--- src/rtl/bram_pkg.sv ---
// Shared types and constants for the block RAM arbiter slice.
package bram_pkg;

  localparam int RAM_ADDR_W = 12;
  localparam int RAM_DATA_W = 32;
  localparam int RAM_MASK_W = 4;

  // Requester index: 0 = instruction fetch, 1 = load/store.
  typedef logic port_id_t;

  // One requester's RAM access, bundled so the grant mux selects it as a unit.
  typedef struct packed {
    logic [RAM_ADDR_W-1:0] addr;
    logic                  wren;
    logic [RAM_DATA_W-1:0] wdata;
    logic [RAM_MASK_W-1:0] wmask;
  } bram_req_t;

  // Convert a one-hot (or zero) two-port grant into a port index.
  function automatic port_id_t grant_to_id(input logic [1:0] grant);
    return grant[1];
  endfunction

endpackage

--- src/rtl/rr_arb2.sv ---
// Two-input grant generator: round-robin, or port 0 wins when fixed is set.
module rr_arb2
  import bram_pkg::*;
(
  input  logic [1:0] req,
  input  port_id_t   last_grant,
  input  logic       fixed,
  output logic [1:0] grant
);

  // Pick one requester; on a conflict favour the port that was not served last.
  always_comb begin
    grant = 2'b00;
    case (req)
      2'b01:   grant = 2'b01;
      2'b10:   grant = 2'b10;
      2'b11: begin
        if (fixed || (last_grant == 1'b1)) grant = 2'b01;
        else                               grant = 2'b10;
      end
      default: grant = 2'b00;
    endcase
  end

endmodule

--- src/rtl/bram_arbiter.sv ---
// Shares one block_ram between instruction fetch (port 0) and load/store (port 1).
//
// Handshake: a request transfers on a cycle where req_valid[i] & req_ready[i]
// are both high. req_ready is combinational, one-hot or zero, and never high
// for a port without req_valid. A requester must hold valid until granted.
// Responses have no backpressure: rsp_valid[i] pulses for exactly one cycle,
// one cycle after the grant, and rsp_data is only meaningful in that cycle.
module bram_arbiter
  import bram_pkg::*;
#(
  parameter int unsigned FIXED_PRIORITY = 0,
  parameter int unsigned CNT_WIDTH      = 16
) (
  input  logic                  clock,
  input  logic                  reset,
  input  logic [1:0]            req_valid,
  input  logic [RAM_ADDR_W-1:0] req_addr0,
  input  logic [RAM_ADDR_W-1:0] req_addr1,
  input  logic                  req_wren0,
  input  logic                  req_wren1,
  input  logic [RAM_DATA_W-1:0] req_wdata0,
  input  logic [RAM_DATA_W-1:0] req_wdata1,
  input  logic [RAM_MASK_W-1:0] req_wmask0,
  input  logic [RAM_MASK_W-1:0] req_wmask1,
  output logic [1:0]            req_ready,
  output logic [1:0]            rsp_valid,
  output logic [RAM_DATA_W-1:0] rsp_data,
  output logic [RAM_ADDR_W-1:0] ram_addr,
  output logic                  ram_cs,
  output logic                  ram_wren,
  output logic [RAM_DATA_W-1:0] ram_wdata,
  output logic [RAM_MASK_W-1:0] ram_wmask,
  input  logic [RAM_DATA_W-1:0] ram_rdata,
  output logic [CNT_WIDTH-1:0]  conflict_count
);

  localparam logic [CNT_WIDTH-1:0] CNT_ONE = CNT_WIDTH'(1);
  localparam logic [CNT_WIDTH-1:0] CNT_MAX = '1;

  bram_req_t  w_req0;
  bram_req_t  w_req1;
  bram_req_t  w_sel;
  logic [1:0] w_grant;
  port_id_t   w_grant_id;
  logic       w_fixed;

  port_id_t             r_last_grant;
  port_id_t             r_rsp_owner;
  logic                 r_rsp_pending;
  logic [CNT_WIDTH-1:0] r_conflict_count;

  assign w_req0     = '{addr: req_addr0, wren: req_wren0, wdata: req_wdata0, wmask: req_wmask0};
  assign w_req1     = '{addr: req_addr1, wren: req_wren1, wdata: req_wdata1, wmask: req_wmask1};
  assign w_fixed    = (FIXED_PRIORITY != 0);
  assign w_grant_id = grant_to_id(w_grant);

  rr_arb2 u_rr_arb2 (
    .req        (req_valid),
    .last_grant (r_last_grant),
    .fixed      (w_fixed),
    .grant      (w_grant)
  );

  // Route the granted port's access to the RAM; an idle cycle drives all zeros.
  always_comb begin
    w_sel = '0;
    if (w_grant[1])      w_sel = w_req1;
    else if (w_grant[0]) w_sel = w_req0;
  end

  assign req_ready = w_grant;
  assign ram_cs    = |w_grant;
  assign ram_addr  = w_sel.addr;
  assign ram_wren  = w_sel.wren;
  assign ram_wdata = w_sel.wdata;
  assign ram_wmask = w_sel.wmask;

  // Remember who was granted: drives fairness and tags the response next cycle.
  always_ff @(posedge clock or posedge reset) begin
    if (reset) begin
      r_rsp_pending <= 1'b0;
      r_rsp_owner   <= 1'b0;
      r_last_grant  <= 1'b1;
    end else begin
      r_rsp_pending <= |w_grant;
      if (|w_grant) begin
        r_last_grant <= w_grant_id;
        r_rsp_owner  <= w_grant_id;
      end
    end
  end

  // Steer the single response pulse to the port that owns it.
  always_comb begin
    rsp_valid = 2'b00;
    if (r_rsp_pending) rsp_valid[r_rsp_owner] = 1'b1;
  end

  // RAM read data is already registered inside block_ram, so pass it straight through.
  assign rsp_data = ram_rdata;

  // Count cycles where both ports want the RAM, holding at all-ones.
  always_ff @(posedge clock or posedge reset) begin
    if (reset) begin
      r_conflict_count <= '0;
    end else if ((req_valid == 2'b11) && (r_conflict_count != CNT_MAX)) begin
      r_conflict_count <= r_conflict_count + CNT_ONE;
    end
  end

  assign conflict_count = r_conflict_count;

endmodule

--- config.mk ---
export PLATFORM = asap7
export DESIGN_NAME = bram_arbiter
export DESIGN_NICKNAME = d
export VERILOG_FILES = /design/src/rtl/bram_pkg.sv /design/src/rtl/rr_arb2.sv /design/src/rtl/bram_arbiter.sv
export SDC_FILE = /design/constraint.sdc
export NUM_CORES = 1
export LEC_CHECK = 0
export BUFFER_PORTS_ARGS = -buffer_cell BUFx2_ASAP7_75t_R
export CORE_UTILIZATION = 32
export CORNER = BC
export CTS_BUF_LIST = BUFx16f_ASAP7_75t_R
export DETAILED_ROUTE_END_ITERATION = 10
export PLACE_DENSITY = 0.9
export SLEW_MARGIN = 10
export SYNTH_ARGS = -nofsm -noshare
export SYNTH_HDL_FRONTEND = slang
export SYNTH_SLANG_ARGS = --single-unit
--- constraint.sdc ---
# times in ps, capacitances in fF
create_clock -name clock -period 205 [get_ports clock]
set_clock_uncertainty 20 [all_clocks]
set_input_delay 10.25 -clock clock [delete_from_list [all_inputs] [get_ports clock]]
set_output_delay 10.25 -clock clock [all_outputs]
set_load 2 [all_outputs]
==> results of run 1 <==
## how the worst max path moves through the flow
| stage | from | cells after the start | slack, ps | to |
|---|---|---|---|---|
| 2_1_floorplan | conflict_count[5] | 5 | -0.2 | conflict_count[2] |
| 3_3_place_gp | conflict_count[8] | 5 | 4 | conflict_count[14] |
| 3_5_place_dp | conflict_count[8] | 5 | 1 | conflict_count[14] |
| 4_1_cts | r_last_grant | 5 | 0.02 | ram_wmask[3] |
| 5_1_grt | conflict_count[5] | 5 | -2 | conflict_count[6] |
| 6_report | conflict_count[5] | 5 | 2 | conflict_count[6] |
## state kept, by name (all words and copies together) (netlist names)
| name | cells |
|---|---|
| conflict_count | 16 |
| r_last_grant | 1 |
| r_rsp_owner | 1 |
| r_rsp_pending | 1 |
## critical path: cells and delay by family (launching register included)
kind / cells / cell delay, ps
flip-flops: 1 / 42
AND/OR/NAND/NOR: 3 / 87
buffers and inverters: 1 / 19
XOR/XNOR: 1 / 21
## cells in the mapped netlist
| master | n |
|---|---|
| AOI21x1_ASAP7_75t_R | 4 |
| TIEHIx1_ASAP7_75t_R | 1 |
| XNOR2x2_ASAP7_75t_R | 3 |
| NOR3x1_ASAP7_75t_R | 1 |
| INVx1_ASAP7_75t_R | 21 |
| XNOR2x1_ASAP7_75t_R | 7 |
| DFFASRHQNx1_ASAP7_75t_R | 19 |
| AND3x1_ASAP7_75t_R | 4 |
| NAND2x1_ASAP7_75t_R | 4 |
| OR3x1_ASAP7_75t_R | 3 |
| NOR2x1_ASAP7_75t_R | 7 |
| AO32x1_ASAP7_75t_R | 49 |
| AND5x1_ASAP7_75t_R | 2 |
| AO21x1_ASAP7_75t_R | 1 |
| BUFx2_ASAP7_75t_R | 48 |
| OR2x2_ASAP7_75t_R | 1 |
| BUFx6f_ASAP7_75t_R | 2 |
| OR5x1_ASAP7_75t_R | 3 |
| OR4x1_ASAP7_75t_R | 6 |
| AND5x2_ASAP7_75t_R | 1 |
| AND4x1_ASAP7_75t_R | 1 |
| AND2x2_ASAP7_75t_R | 3 |
| OA21x2_ASAP7_75t_R | 4 |
## stage by stage
stage | setup TNS [ps] | std cells
2_1_floorplan | -0.263 | 213
3_3_place_gp | 0 | 419
3_5_place_dp | 0 | 419
4_1_cts | 0 | 430
5_1_grt | -2.39 | 432
6_report | 0 | 432
## routing by layer
layer / global-route usage / routed length (µm) / share of wire
M4: 0.0703 / 187 / 0.20
M5: 0.0544 / 99 / 0.11
M7: 0 / 0 / 0
M6: 0.00574 / 4 / 0.0044
M3: 0.164 / 381 / 0.42
M2: 0.177 / 245 / 0.27
## cells in the final DEF, fill, tap and decap left out, types with 2 or more instances in the layout
cell type and n:
OR5x1_ASAP7_75t_R 3, NOR2x1_ASAP7_75t_R 7, OR3x1_ASAP7_75t_R 3, BUFx2_ASAP7_75t_R 176, OA21x2_ASAP7_75t_R 4, BUFx16f_ASAP7_75t_R 3
XNOR2x1_ASAP7_75t_R 7, TIEHIx1_ASAP7_75t_R 19, XNOR2x2_ASAP7_75t_R 3, AOI21x1_ASAP7_75t_R 4, INVx1_ASAP7_75t_R 20, BUFx4f_ASAP7_75t_R 2
AND2x2_ASAP7_75t_R 3, NAND2x1_ASAP7_75t_R 3, OR4x1_ASAP7_75t_R 6, AND5x1_ASAP7_75t_R 2, AND3x1_ASAP7_75t_R 4, DFFASRHQNx1_ASAP7_75t_R 19
BUFx3_ASAP7_75t_R 23, AO32x1_ASAP7_75t_R 49, BUFx6f_ASAP7_75t_R 2, INVx2_ASAP7_75t_R 2
## layout make-up
| type | instances | area (µm²) | share of cell area |
|---|---|---|---|
| tie | 19 | 0.831 | 0.0211 |
| inverter | 21 | 0.933 | 0.0237 |
| timing repair buffer | 203 | 15.4 | 0.390 |
| clock buffer | 3 | 0.962 | 0.0244 |
| multi-input combinational | 104 | 12.2 | 0.311 |
| tap | 62 | 1.81 | 0.0459 |
| clock inverter | 1 | 0.0583 | 0.00148 |
| sequential | 19 | 7.20 | 0.183 |
## logic make-up after synthesis
logic type                synth area share
other                              0.00182
xor gates and xnor gates            0.0710
buffers and inverters                0.196
DFF                                  0.300
and+or+nand+nor                      0.153
AOI/OAI and AO/OA                    0.278
## power by group through the flow
stage / clock network (mW) / registers, mW / logic, mW
3_3_place_gp: 0 / 0.234 / 0.512
6_report: 0.192 / 0.235 / 0.537
2_1_floorplan: 0 / 0.257 / 0.291
5_1_grt: 0.196 / 0.238 / 0.557
4_1_cts: 0.192 / 0.235 / 0.525
3_5_place_dp: 0 / 0.236 / 0.519
## repair_timing
action                                  4_1_cts  5_1_grt
hold buffers                                  6        0
setup buffers                                 1        2
endpoints found under the setup margin        1       46
gates resized for setup                       0        8
cloned                                        0        0
endpoints found under the hold margin        21        0
pin swaps                                     1        7
==> run summary, run 1 <==
The flow ran to the end, and the final reports show no timing, DRC or antenna violations. The max-capacitance violation count is 0. The initial detailed-routing violation count came out at 96. The highest cell delay on the worst timing path is between 40 and 50 ps.

For hold timing, the worst endpoint is rsp_data[15]. The final number of max-transition violations came out at 0. The clock net in this run drives a total of 19 sinks. The tightest min-delay check is of the in2out type.

The arrival time at the worst endpoint came out at 198 ps. The clock reaches the later pin of the worst-skew pair after 28 ps. Among all stages on the critical path, the largest delay is contributed by DFFASRHQNx1_ASAP7_75t_R. The number of rows created at floorplan came out at 31. The biggest fanout along the worst timing path is 5. The fraction of the yosys area taken by sequential cells came out at 0.300.

At the end of the flow the core is filled with cells to 0.548. Setup repair after global routing could not meet its margin everywhere. Of the total power, the share spent switching nets is 0.361. The actual slew at the worst max-slew pin is 116 ps. Traced cell by cell, the critical path runs through OR5x1 > OR4x1 > BUFx3 > AND3x1 > XNOR2x2. After global routing the overflow that remains totals 0. The total routing usage reported by global routing is 0.0940.

The post-detailed-placement cell area came out at 37.3 µm². The number of nets at the end of the flow came out at 505. In this run the number of H-tree levels came out at 1. The fmax came out at between 4000 and 5000 MHz. The worst hold path was traced through 0 stages. The required time at the worst-slack endpoint came out at 200 ps. The worst setup path is launched from a flop. The number of iterations in the first detailed-routing pass is 4.

The finished cells cover 39.4 µm². The tightest hold path in the finished design has a slack of ~0.54 ps. The largest vdd supply drop came out at 0.00919 V. The final period utilization is 0.992. In the routed layout, each cell is associated on average with a via count of 6.80. In this run the static leakage power is 21.2 nW.

The average cell area after synthesis came out at roughly 0.12 µm². Of the total power, combinational logic draws 0.557. The x dimension of the die is 10.7 µm. The startpoint identified for the worst register-to-register timing path is conflict_count[5]. The layout cell share with drive strength beyond 1 is 0.600. The placer's final routability congestion estimate came out at 0.626. The net switching power of the design is around 0.35 mW. The routed design has 918 µm of wire. The worst slack at placement came out at 1.13 ps. For this run, the number of Yosys warnings is 1. The routed length per instance came out at about 2.1 µm. The source of the worst hold timing path is ram_rdata[15].

Summed over all instances, the cell type with the most area after synthesis is DFFASRHQNx1_ASAP7_75t_R. The first-pass GRT wire length came out at approximately 1400 µm. The post-synthesis to final-layout area growth is 64.1%. The number of endpoints failing setup at the final stage came out at 0.

The worst register-to-register path ends at conflict_count[6]. The tree is rooted in a BUFx16f_ASAP7_75t_R. The starting density of the core is 0.334. TritonCTS built the clock tree. Entering global routing, the biggest net connects 50 pins. The mapped netlist covers roughly 24 µm². The clock-pin slew on the worst setup and hold paths came out at 8 ps. The clock period minus final worst setup slack came out at 203 ps.

The final worst setup slack is 1.61 ps. The flip-flop and latch count after synthesis came out at 19. The synthesized netlist contains 23 unique library cells. The via count of the first global-routing pass is 2897. The worst reg-to-reg path cell count is 5. The count of buffers added on input and output ports is between 150 and 200. The layout filler cell count is 355. The internal power of the cells totals ~0.62 mW. The number of CTS-inserted buffers came out at 3. The tightest slew margin relative to the limit came out at 0.638.

The number of standard cells after synthesis came out at a little under 200. During I/O placement, the number of pins put on the boundary was about 240. The share of total power dissipated in sequential elements is 0.244. Once detail routing completed, the nets flagged for antenna violations numbered 0. The number of vias after detailed routing is 2936.

The design draws 0.964 mW. The endpoint type of the worst setup path is a flop. The setup path with the least slack is of type reg2reg. The share of power burned in the clock network came out at 0.199. The final antenna diode count is 0. The vertical die dimension is ~11 µm. The post-DP HPWL is 762 µm.

The total die area came out at ~110 µm². The detailed-route DRC error count is 0. The total power per unit cell area came out at 24500 mW/mm². The maximum buffer depth of the clock tree is 2. The portion of synthesized cell area occupied by the leading cell type is 0.300.

The setup slack of the most critical reg-to-reg path came out at about 1.6 ps. The area of the core region came out at around 70 µm². The final hold violation count came to 0.

Sorting the synthesized cells by area gives the leading types as DFFASRHQNx1_ASAP7_75t_R, AO32x1_ASAP7_75t_R, BUFx2_ASAP7_75t_R.
(Power assumes the default switching activity.)
==> run 2, diff against run 1 <==
--- a/config.mk
+++ b/config.mk
@@ -11,6 +11,7 @@
 export CTS_BUF_LIST = BUFx16f_ASAP7_75t_R
 export DETAILED_ROUTE_END_ITERATION = 10
 export PLACE_DENSITY = 0.9
+export REMOVE_ABC_BUFFERS = 1
 export SLEW_MARGIN = 10
 export SYNTH_ARGS = -nofsm -noshare
 export SYNTH_HDL_FRONTEND = slang
==> run 2 against run 1 <==
Compared with the run above: the flow now finishes with violations (setup timing); final area down 0.85%; sequential share of layout area up 0.16 points; sequential power about the same; power fell by 1.3%; critical endpoint is now ram_wdata[18].
==> run summary, run 2 (synthesized netlist as in run 1, its figures left out) <==
The highest cell delay on the worst timing path came out at 41 ps (about the same). The final hold slack came to 0.580 ps (+0.0402 ps). The layout cell share with drive strength beyond 1 is 0.592 (-0.00761).

The total power draw is 0.951 mW (-1.3%). On the critical path the largest part of the delay comes from compound AO/OA/AOI/OAI gates. The tightest min-delay check is of the in2out type. The total power per unit cell area came out at 24300 mW/mm² (-0.48%). The first-pass GRT wire length came to 1480 µm (+7.4%).

In this run the critical register-to-register path is launched from conflict_count[8]. The actual slew at the worst max-slew pin is 117 ps (+1.14 ps). The clock tree from TritonCTS is built. The number of rows created at floorplan came to 31 (unchanged). The clock-pin slew on the worst setup and hold paths is 8 ps (about the same). The total routing usage reported by global routing is 0.105 (+0.0107). The final antenna diode count came to 0 (unchanged). The starting density of the core came out at 0.334 (unchanged). The total die area is 114 µm² (unchanged).

The post-DP HPWL came out at 888 µm (+17%). The clock period minus final worst setup slack is 217 ps (+13.6 ps). The largest vdd supply drop came to 0.00686 V (-25%). The register area is 7.20 µm² (unchanged). The number of vias after detailed routing came out at 2851 (-2.9%). The number of endpoints failing setup at the final stage was 35 (+35). After global routing, the most crowded layer is M3.

The required time at the worst-slack endpoint is 175 ps (-25 ps). The class of the most critical setup path is reg2out. Traced cell by cell, the critical path runs through INVx2 > OA21x2 > BUFx12f > AO32x1 > BUFx3. The wire length after detailed routing is 1020 µm (+11%). The library cells used most frequently in the layout, excluding fill and tap cells, are BUFx2_ASAP7_75t_R, AO32x1_ASAP7_75t_R, BUFx3_ASAP7_75t_R, INVx1_ASAP7_75t_R. Setup repair after global routing could not meet its margin everywhere. The library cell used most frequently in the layout, excluding fill and tap cells, is BUFx2_ASAP7_75t_R.

The part of the power in registers came out at 0.247 (+0.003). The source of the worst hold timing path is ram_rdata[15]. The final global-route overflow total came out at 0 (unchanged). The fraction of power spent switching nets came out at 0.352 (-0.00910).

The checks that failed: setup timing. The M2 track demand over resource in global routing was 0.153 (-0.0233). The setup total negative slack is -280 ps (-280 ps). The post-detailed-placement cell area is 37.4 µm² (+0.39%).

The tightest slew margin relative to the limit is 0.634 (-0.00356). The run finished, with violations left. The part of the power in combinational logic came out at 0.557 (about the same). The post-synthesis to final-layout area growth came out at 62.7%. The number of iterations in the first detailed-routing pass is 3 (-1). The biggest fanout along the worst timing path is 51 (+46). The maximum number of pins on one net before global-route repair is 52 (+4.0%). The total internal power is 0.616 mW (about the same). The initial detailed-routing violation count is 78 (-19%). The M3 layer usage reported by global route was 0.155 (-0.00944). The leakage power is 20.8 nW (-1.8%). The number of CTS-inserted buffers came out at 3 (unchanged). The residual antenna-violating net count after detailed routing is 0 (unchanged). The share of power burned in the clock network is 0.196 (-0.003).

The number of sinks on the clock net came to 19 (unchanged). The detailed-route DRC error count is 0 (unchanged). In this run the worst setup path begins at r_last_grant.

The worst slack at placement is 2.95 ps (+1.82 ps). The clock root buffer master is BUFx16f_ASAP7_75t_R. The routed length per instance is 2.36 µm (+11%). The fmax came out at 4610 MHz (-6.3%). The net switching power of the design is 0.335 mW (-3.8%). The number of nets at the end of the flow came out at 503 (-0.40%). STA classifies the critical path startpoint as a flop. The maximum buffer depth of the clock tree is 2 (unchanged). The count of port buffers added during placement came out at 171 (unchanged).

The H-tree depth reported by CTS is 1 (unchanged). The final worst setup slack is -12.0 ps (-13.6 ps). The flip-flop count of the largest register after layout is 16 (unchanged).

The x dimension of the die is 10.7 µm (unchanged). The final period utilization came out at 1.06 (+0.0664). The placer's final routability congestion estimate came out at 0.620 (-1.1%). The insertion delay to the later sink of the worst-skew pair is 28 ps (about the same). The number of buffer and inverter instances along the worst setup path is 3 (+2). The via count of the first global-routing pass came to 2841 (-1.9%). STA classifies the critical path endpoint as an output port. The global routing usage on M4 is 0.118 (+0.0476). The arrival time at the worst endpoint is 187 ps (-11 ps).

The via-per-instance ratio came out at 6.63 (-2.4%). The layout filler cell count is 366 (+3.1%). The vertical die dimension is 10.7 µm (unchanged). The total area of multi-input combinational cells came out at 12.1 µm² (-1.4%). The number of top-level design ports came out at 236 (unchanged). The final hold violation count is 0 (unchanged). The final number of max-transition violations is 0 (unchanged).

The area of the core region came out at 71.9 µm² (unchanged). The max-capacitance violation count is 0 (unchanged). The largest individual stage delay along the critical path comes from the cell DFFASRHQNx1_ASAP7_75t_R. The cell area after layout came out at 39.1 µm² (-0.85%).
## run 2: cell types whose count changed in the layout (fill, tap and decap cells not counted), sizes merged
cell  change
BUF       -2
## run 2: path summary, 6_finish.rpt
path                                       to  slack [ps]  cells past startpoint
max                             ram_wdata[18]         -12                      5
min                              rsp_data[15]         0.6                      0
max reg2reg                conflict_count[14]          -2                      5
min reg2reg                       r_rsp_owner          23                      1
max in group asynchronous        r_last_grant         116                      3
min in group asynchronous         r_rsp_owner           3                      3
## run 2: per-stage QoR
stage                     utilization  instances
final                           0.544        430
after global routing            0.544        430
after CTS                       0.542        430
after detailed placement        0.521        420
after global placement          0.521        420
after floorplan                     -        163
## run 2: routing by layer
metal	vias up	wire (µm)
M1	1025	-
M2	1362	217
M3	309	345
M4	141	265
M5	8	159
M6	6	27
M7	-	0
## run 2: what timing repair did
action	in CTS	in global routing
setup buffers	0	0
endpoints found under the hold margin	21	0
hold buffers	6	0
resized for setup	1	6
pin swaps	1	1
endpoints found under the setup margin	2	34
## run 2: cell type report
class / count / area share
timing repair buffer: 201 / 0.390
multi-input combinational: 104 / 0.309
sequential: 19 / 0.184
tap: 62 / 0.0463
clock buffer: 3 / 0.0246
inverter: 21 / 0.0239
tie: 19 / 0.0213
clock inverter: 1 / 0.00112
## run 2: power groups by stage
stage                     sequential (mW)  clock [mW]  combinational [mW]
after floorplan                     0.262           0               0.243
after global placement              0.234           0               0.518
after detailed placement            0.236           0               0.524
after CTS                           0.234       0.189               0.531
after global routing                0.238       0.192               0.551
final                               0.234       0.187               0.530
## run 2: worst register-to-register path: cells and delay by family, from the launching register on
| family | cells | stage delay, ps |
|---|---|---|
| compound gates | 1 | 14 |
| buf+inv | 1 | 18 |
| flops | 1 | 42 |
| simple gates | 3 | 108 |
==> run 3, diff against run 2 <==
--- a/config.mk
+++ b/config.mk
@@ -5,12 +5,13 @@
 export SDC_FILE = /design/constraint.sdc
 export NUM_CORES = 1
 export LEC_CHECK = 0
-export BUFFER_PORTS_ARGS = -buffer_cell BUFx2_ASAP7_75t_R
-export CORE_UTILIZATION = 32
+export CORE_UTILIZATION = 50
 export CORNER = BC
 export CTS_BUF_LIST = BUFx16f_ASAP7_75t_R
 export DETAILED_ROUTE_END_ITERATION = 10
-export PLACE_DENSITY = 0.9
+export DONT_BUFFER_PORTS = 1
+export GPL_ROUTABILITY_DRIVEN = 0
+export PLACE_DENSITY = 0.8
 export REMOVE_ABC_BUFFERS = 1
 export SLEW_MARGIN = 10
 export SYNTH_ARGS = -nofsm -noshare
==> run 3 against run 2 <==
Compared with the run above: the run still ends with setup timing unresolved; flip-flop and latch count stayed put; power is 12% lower; worst hold slack about the same; via count down 20%; critical endpoint is now conflict_count[14]; clock power is essentially flat; largest power group unchanged.
==> run summary, run 3 (synthesized netlist as in run 1, its figures left out) <==
The maximum buffer depth of the clock tree is 2 (unchanged). The filler-free cell count of the finished design was 253 (-41%). The clock-pin slew on the worst setup and hold paths is 8 ps (about the same). The post-DP HPWL was 987 µm (+11%).

The number of iterations in the first detailed-routing pass came out at 4 (+1). Leaving out fill and tap cells, the most frequent cell in the layout is AO32x1_ASAP7_75t_R. The flip-flop count of the largest register after layout is 16 (unchanged).

The residual antenna-violating net count after detailed routing came out at 0 (unchanged). The number of sinks on the clock net came out at 19 (unchanged). The routed length per instance was 4.50 µm (+91%). The number of nets at the end of the flow is 338 (-33%). The part of the power in combinational logic is 0.491 (-0.066). The setup total negative slack was -1.62 ps (+278 ps).

The layout cell share with drive strength beyond 1 was 0.251 (-0.341). The vertical die dimension is 8.93 µm (-16%). The final global-route overflow total came out at 0 (unchanged).

The total internal power came to 0.519 mW (-16%). The signal on the critical path passes through OR5x1 > OR4x1 > OR5x1 > OA21x2. The arrival time at the worst endpoint is 210 ps (+23 ps). The count of port buffers added during placement came out at 0 (-100%). The core utilization of the finished layout came out at 0.578 (+0.0339).

The wire length after detailed routing came out at 1140 µm (+12%). The biggest fanout along the worst timing path is 6 (-88%). The final worst setup slack came out at -1.62 ps (+10.4 ps). The detailed-route DRC error count was 0 (unchanged).

The x dimension of the die came out at 8.93 µm (-16%). The final number of max-transition violations came to 0 (unchanged). The net switching power of the design came out at 0.314 mW (-6.4%). The total routing usage reported by global routing is 0.166 (+0.0611). The H-tree depth reported by CTS is 1 (unchanged).

The flow ran to the end, but the final reports show violations. The fmax came out at 4840 MHz (+5.0%). TritonCTS built the clock tree. The fraction of power spent switching nets came to 0.377 (+0.0244). For this design, the slowest cell found on the critical path is OR5x1_ASAP7_75t_R. The maximum number of pins on one net before global-route repair came to 52 (unchanged).

The area of the core region was 46.3 µm² (-36%). The share of power burned in the clock network was 0.227 (+0.031). The number of rows created at floorplan is 25 (-19%). The via count of the first global-routing pass came out at 2063 (-27%). The post-detailed-placement cell area came out at 24.1 µm² (-36%). The layout filler cell count came out at 227 (-38%). The post-synthesis to final-layout area growth came out at 11.4%. The final antenna diode count is 0 (unchanged). The cell area after layout came out at 26.7 µm² (-32%). Setup repair after global routing could not meet its margin everywhere. The number of endpoints failing setup at the final stage was 1 (-97%). The first-pass GRT wire length is 1450 µm (-1.4%).

The max-capacitance violation count came to 0 (unchanged). The insertion delay to the later sink of the worst-skew pair is 28 ps (about the same). In the layout the commonest cells are AO32x1_ASAP7_75t_R, BUFx3_ASAP7_75t_R, INVx1_ASAP7_75t_R, DFFASRHQNx1_ASAP7_75t_R, TIEHIx1_ASAP7_75t_R. The required time at the worst-slack endpoint was 208 ps (+34 ps).

The most used cell along the critical path is OR5x1_ASAP7_75t_R. The leakage power is 13.3 nW (-36%). The initial detailed-routing violation count is 74 (-5.1%). The worst setup path is captured at a flop. The kind of cell with the highest combined delay along the critical path is simple AND/OR/NAND/NOR gates. The highest cell delay on the worst timing path came out at 48 ps (+7 ps). The min-delay analysis places its worst path in the category in2out. The tightest slew margin relative to the limit was 0.795 (+0.161). The actual slew at the worst max-slew pin is 65.4 ps (-51.6 ps). The final period utilization is 1.01 (-0.0506). The final hold violation count is 0 (unchanged). The total power per unit cell area is 31100 mW/mm² (+28%). The worst setup path is launched from a flop. The checks that failed: setup timing.

The via-per-instance ratio was 9.00 (+36%). The clock period minus final worst setup slack was 207 ps (-10.4 ps). The root buffer cell chosen for the clock tree is BUFx16f_ASAP7_75t_R. The number of CTS-inserted buffers is 3 (unchanged).

The total die area is 79.7 µm² (-30%). The number of buffer and inverter instances along the worst setup path came out at 0 (-3). The largest vdd supply drop came out at 0.00590 V (-14%).

The number of vias after detailed routing is 2276 (-20%). The total power draw came out at 0.833 mW (-12%). The number of top-level design ports came out at 236 (unchanged). The number of cells after detailed placement is 230 (-45%). The part of the power in registers is 0.282 (+0.035). The setup path with the least slack is of type reg2reg. The starting density of the core is 0.519 (+0.185).
==> run 3: changes by cell type in the layout (fill, tap and decap cells not counted), sizes merged <==
cell  change
BUF     -166
OR4       +1
==> run 3: final cells by class <==
| class | instances | area, µm² | share of cell area |
|---|---|---|---|
| multi-input cells | 105 | 12.2 | 0.455 |
| flip-flops and latches | 19 | 7.20 | 0.269 |
| repair buffers | 35 | 3.15 | 0.118 |
| well taps | 50 | 1.46 | 0.0545 |
| clock buffers | 3 | 0.962 | 0.0360 |
| inverters | 21 | 0.919 | 0.0344 |
| tie cells | 19 | 0.831 | 0.0311 |
| clock inverters | 1 | 0.0437 | 0.00164 |
==> run 3: per-layer routing <==
metal  wire length, µm  global-route usage  vias up
M7                   0                   0        -
M6                  35              0.0455        4
M5                 231               0.213       16
M4                 337               0.201      117
M3                 317               0.195      374
M2                 216               0.232     1067
M1                   -                   -      698
==> run 3: worst paths after layout <==
| kind | startpoint | end | slack [ps] | cells after the start |
|---|---|---|---|---|
| setup / recovery | conflict_count[8] | conflict_count[14] | -2 | 4 |
| hold / removal | ram_rdata[30] | rsp_data[30] | 0.6 | 0 |
| setup reg to reg | conflict_count[8] | conflict_count[14] | -2 | 4 |
| hold reg to reg | conflict_count[3] | conflict_count[3] | 31 | 2 |
| max in group asynchronous | reset | r_last_grant | 123 | 5 |
| min in group asynchronous | reset | r_rsp_owner | 9 | 5 |
==> run 3: worst reg2reg max path: stages, from the launching register on <==
cell                     delay (ps)
DFFASRHQNx1_ASAP7_75t_R          42
OR5x1_ASAP7_75t_R                48
OR4x1_ASAP7_75t_R                41
OR5x1_ASAP7_75t_R                37
OA21x2_ASAP7_75t_R               15
==> run 3: stage by stage <==
| step | setup slack, ps | hold slack, ps |
|---|---|---|
| 2_1_floorplan | -13.3 | -7.29 |
| 3_3_place_gp | -8.37 | -1.01 |
| 3_5_place_dp | -13.9 | -1.31 |
| 4_1_cts | 0.773 | 0.200 |
| 5_1_grt | -4.04 | 0.604 |
| 6_report | -1.62 | 0.587 |
==> run 3: what timing repair did <==
action                                  CTS  global route
cloned                                    1             0
gates resized for setup                   1             1
hold buffers                             10             0
hold endpoints to repair                 27             0
setup buffers                             1             7
pin swaps                                 1             3
endpoints found under the setup margin   12            34
==> run 3: power groups by stage <==
stage                     Sequential [mW]  Clock, mW  Combinational (mW)
after floorplan                     0.262          0               0.243
after global placement              0.233          0               0.366
after detailed placement            0.235          0               0.373
after CTS                           0.234      0.188               0.385
after global routing                0.236      0.193               0.423
final                               0.235      0.189               0.409
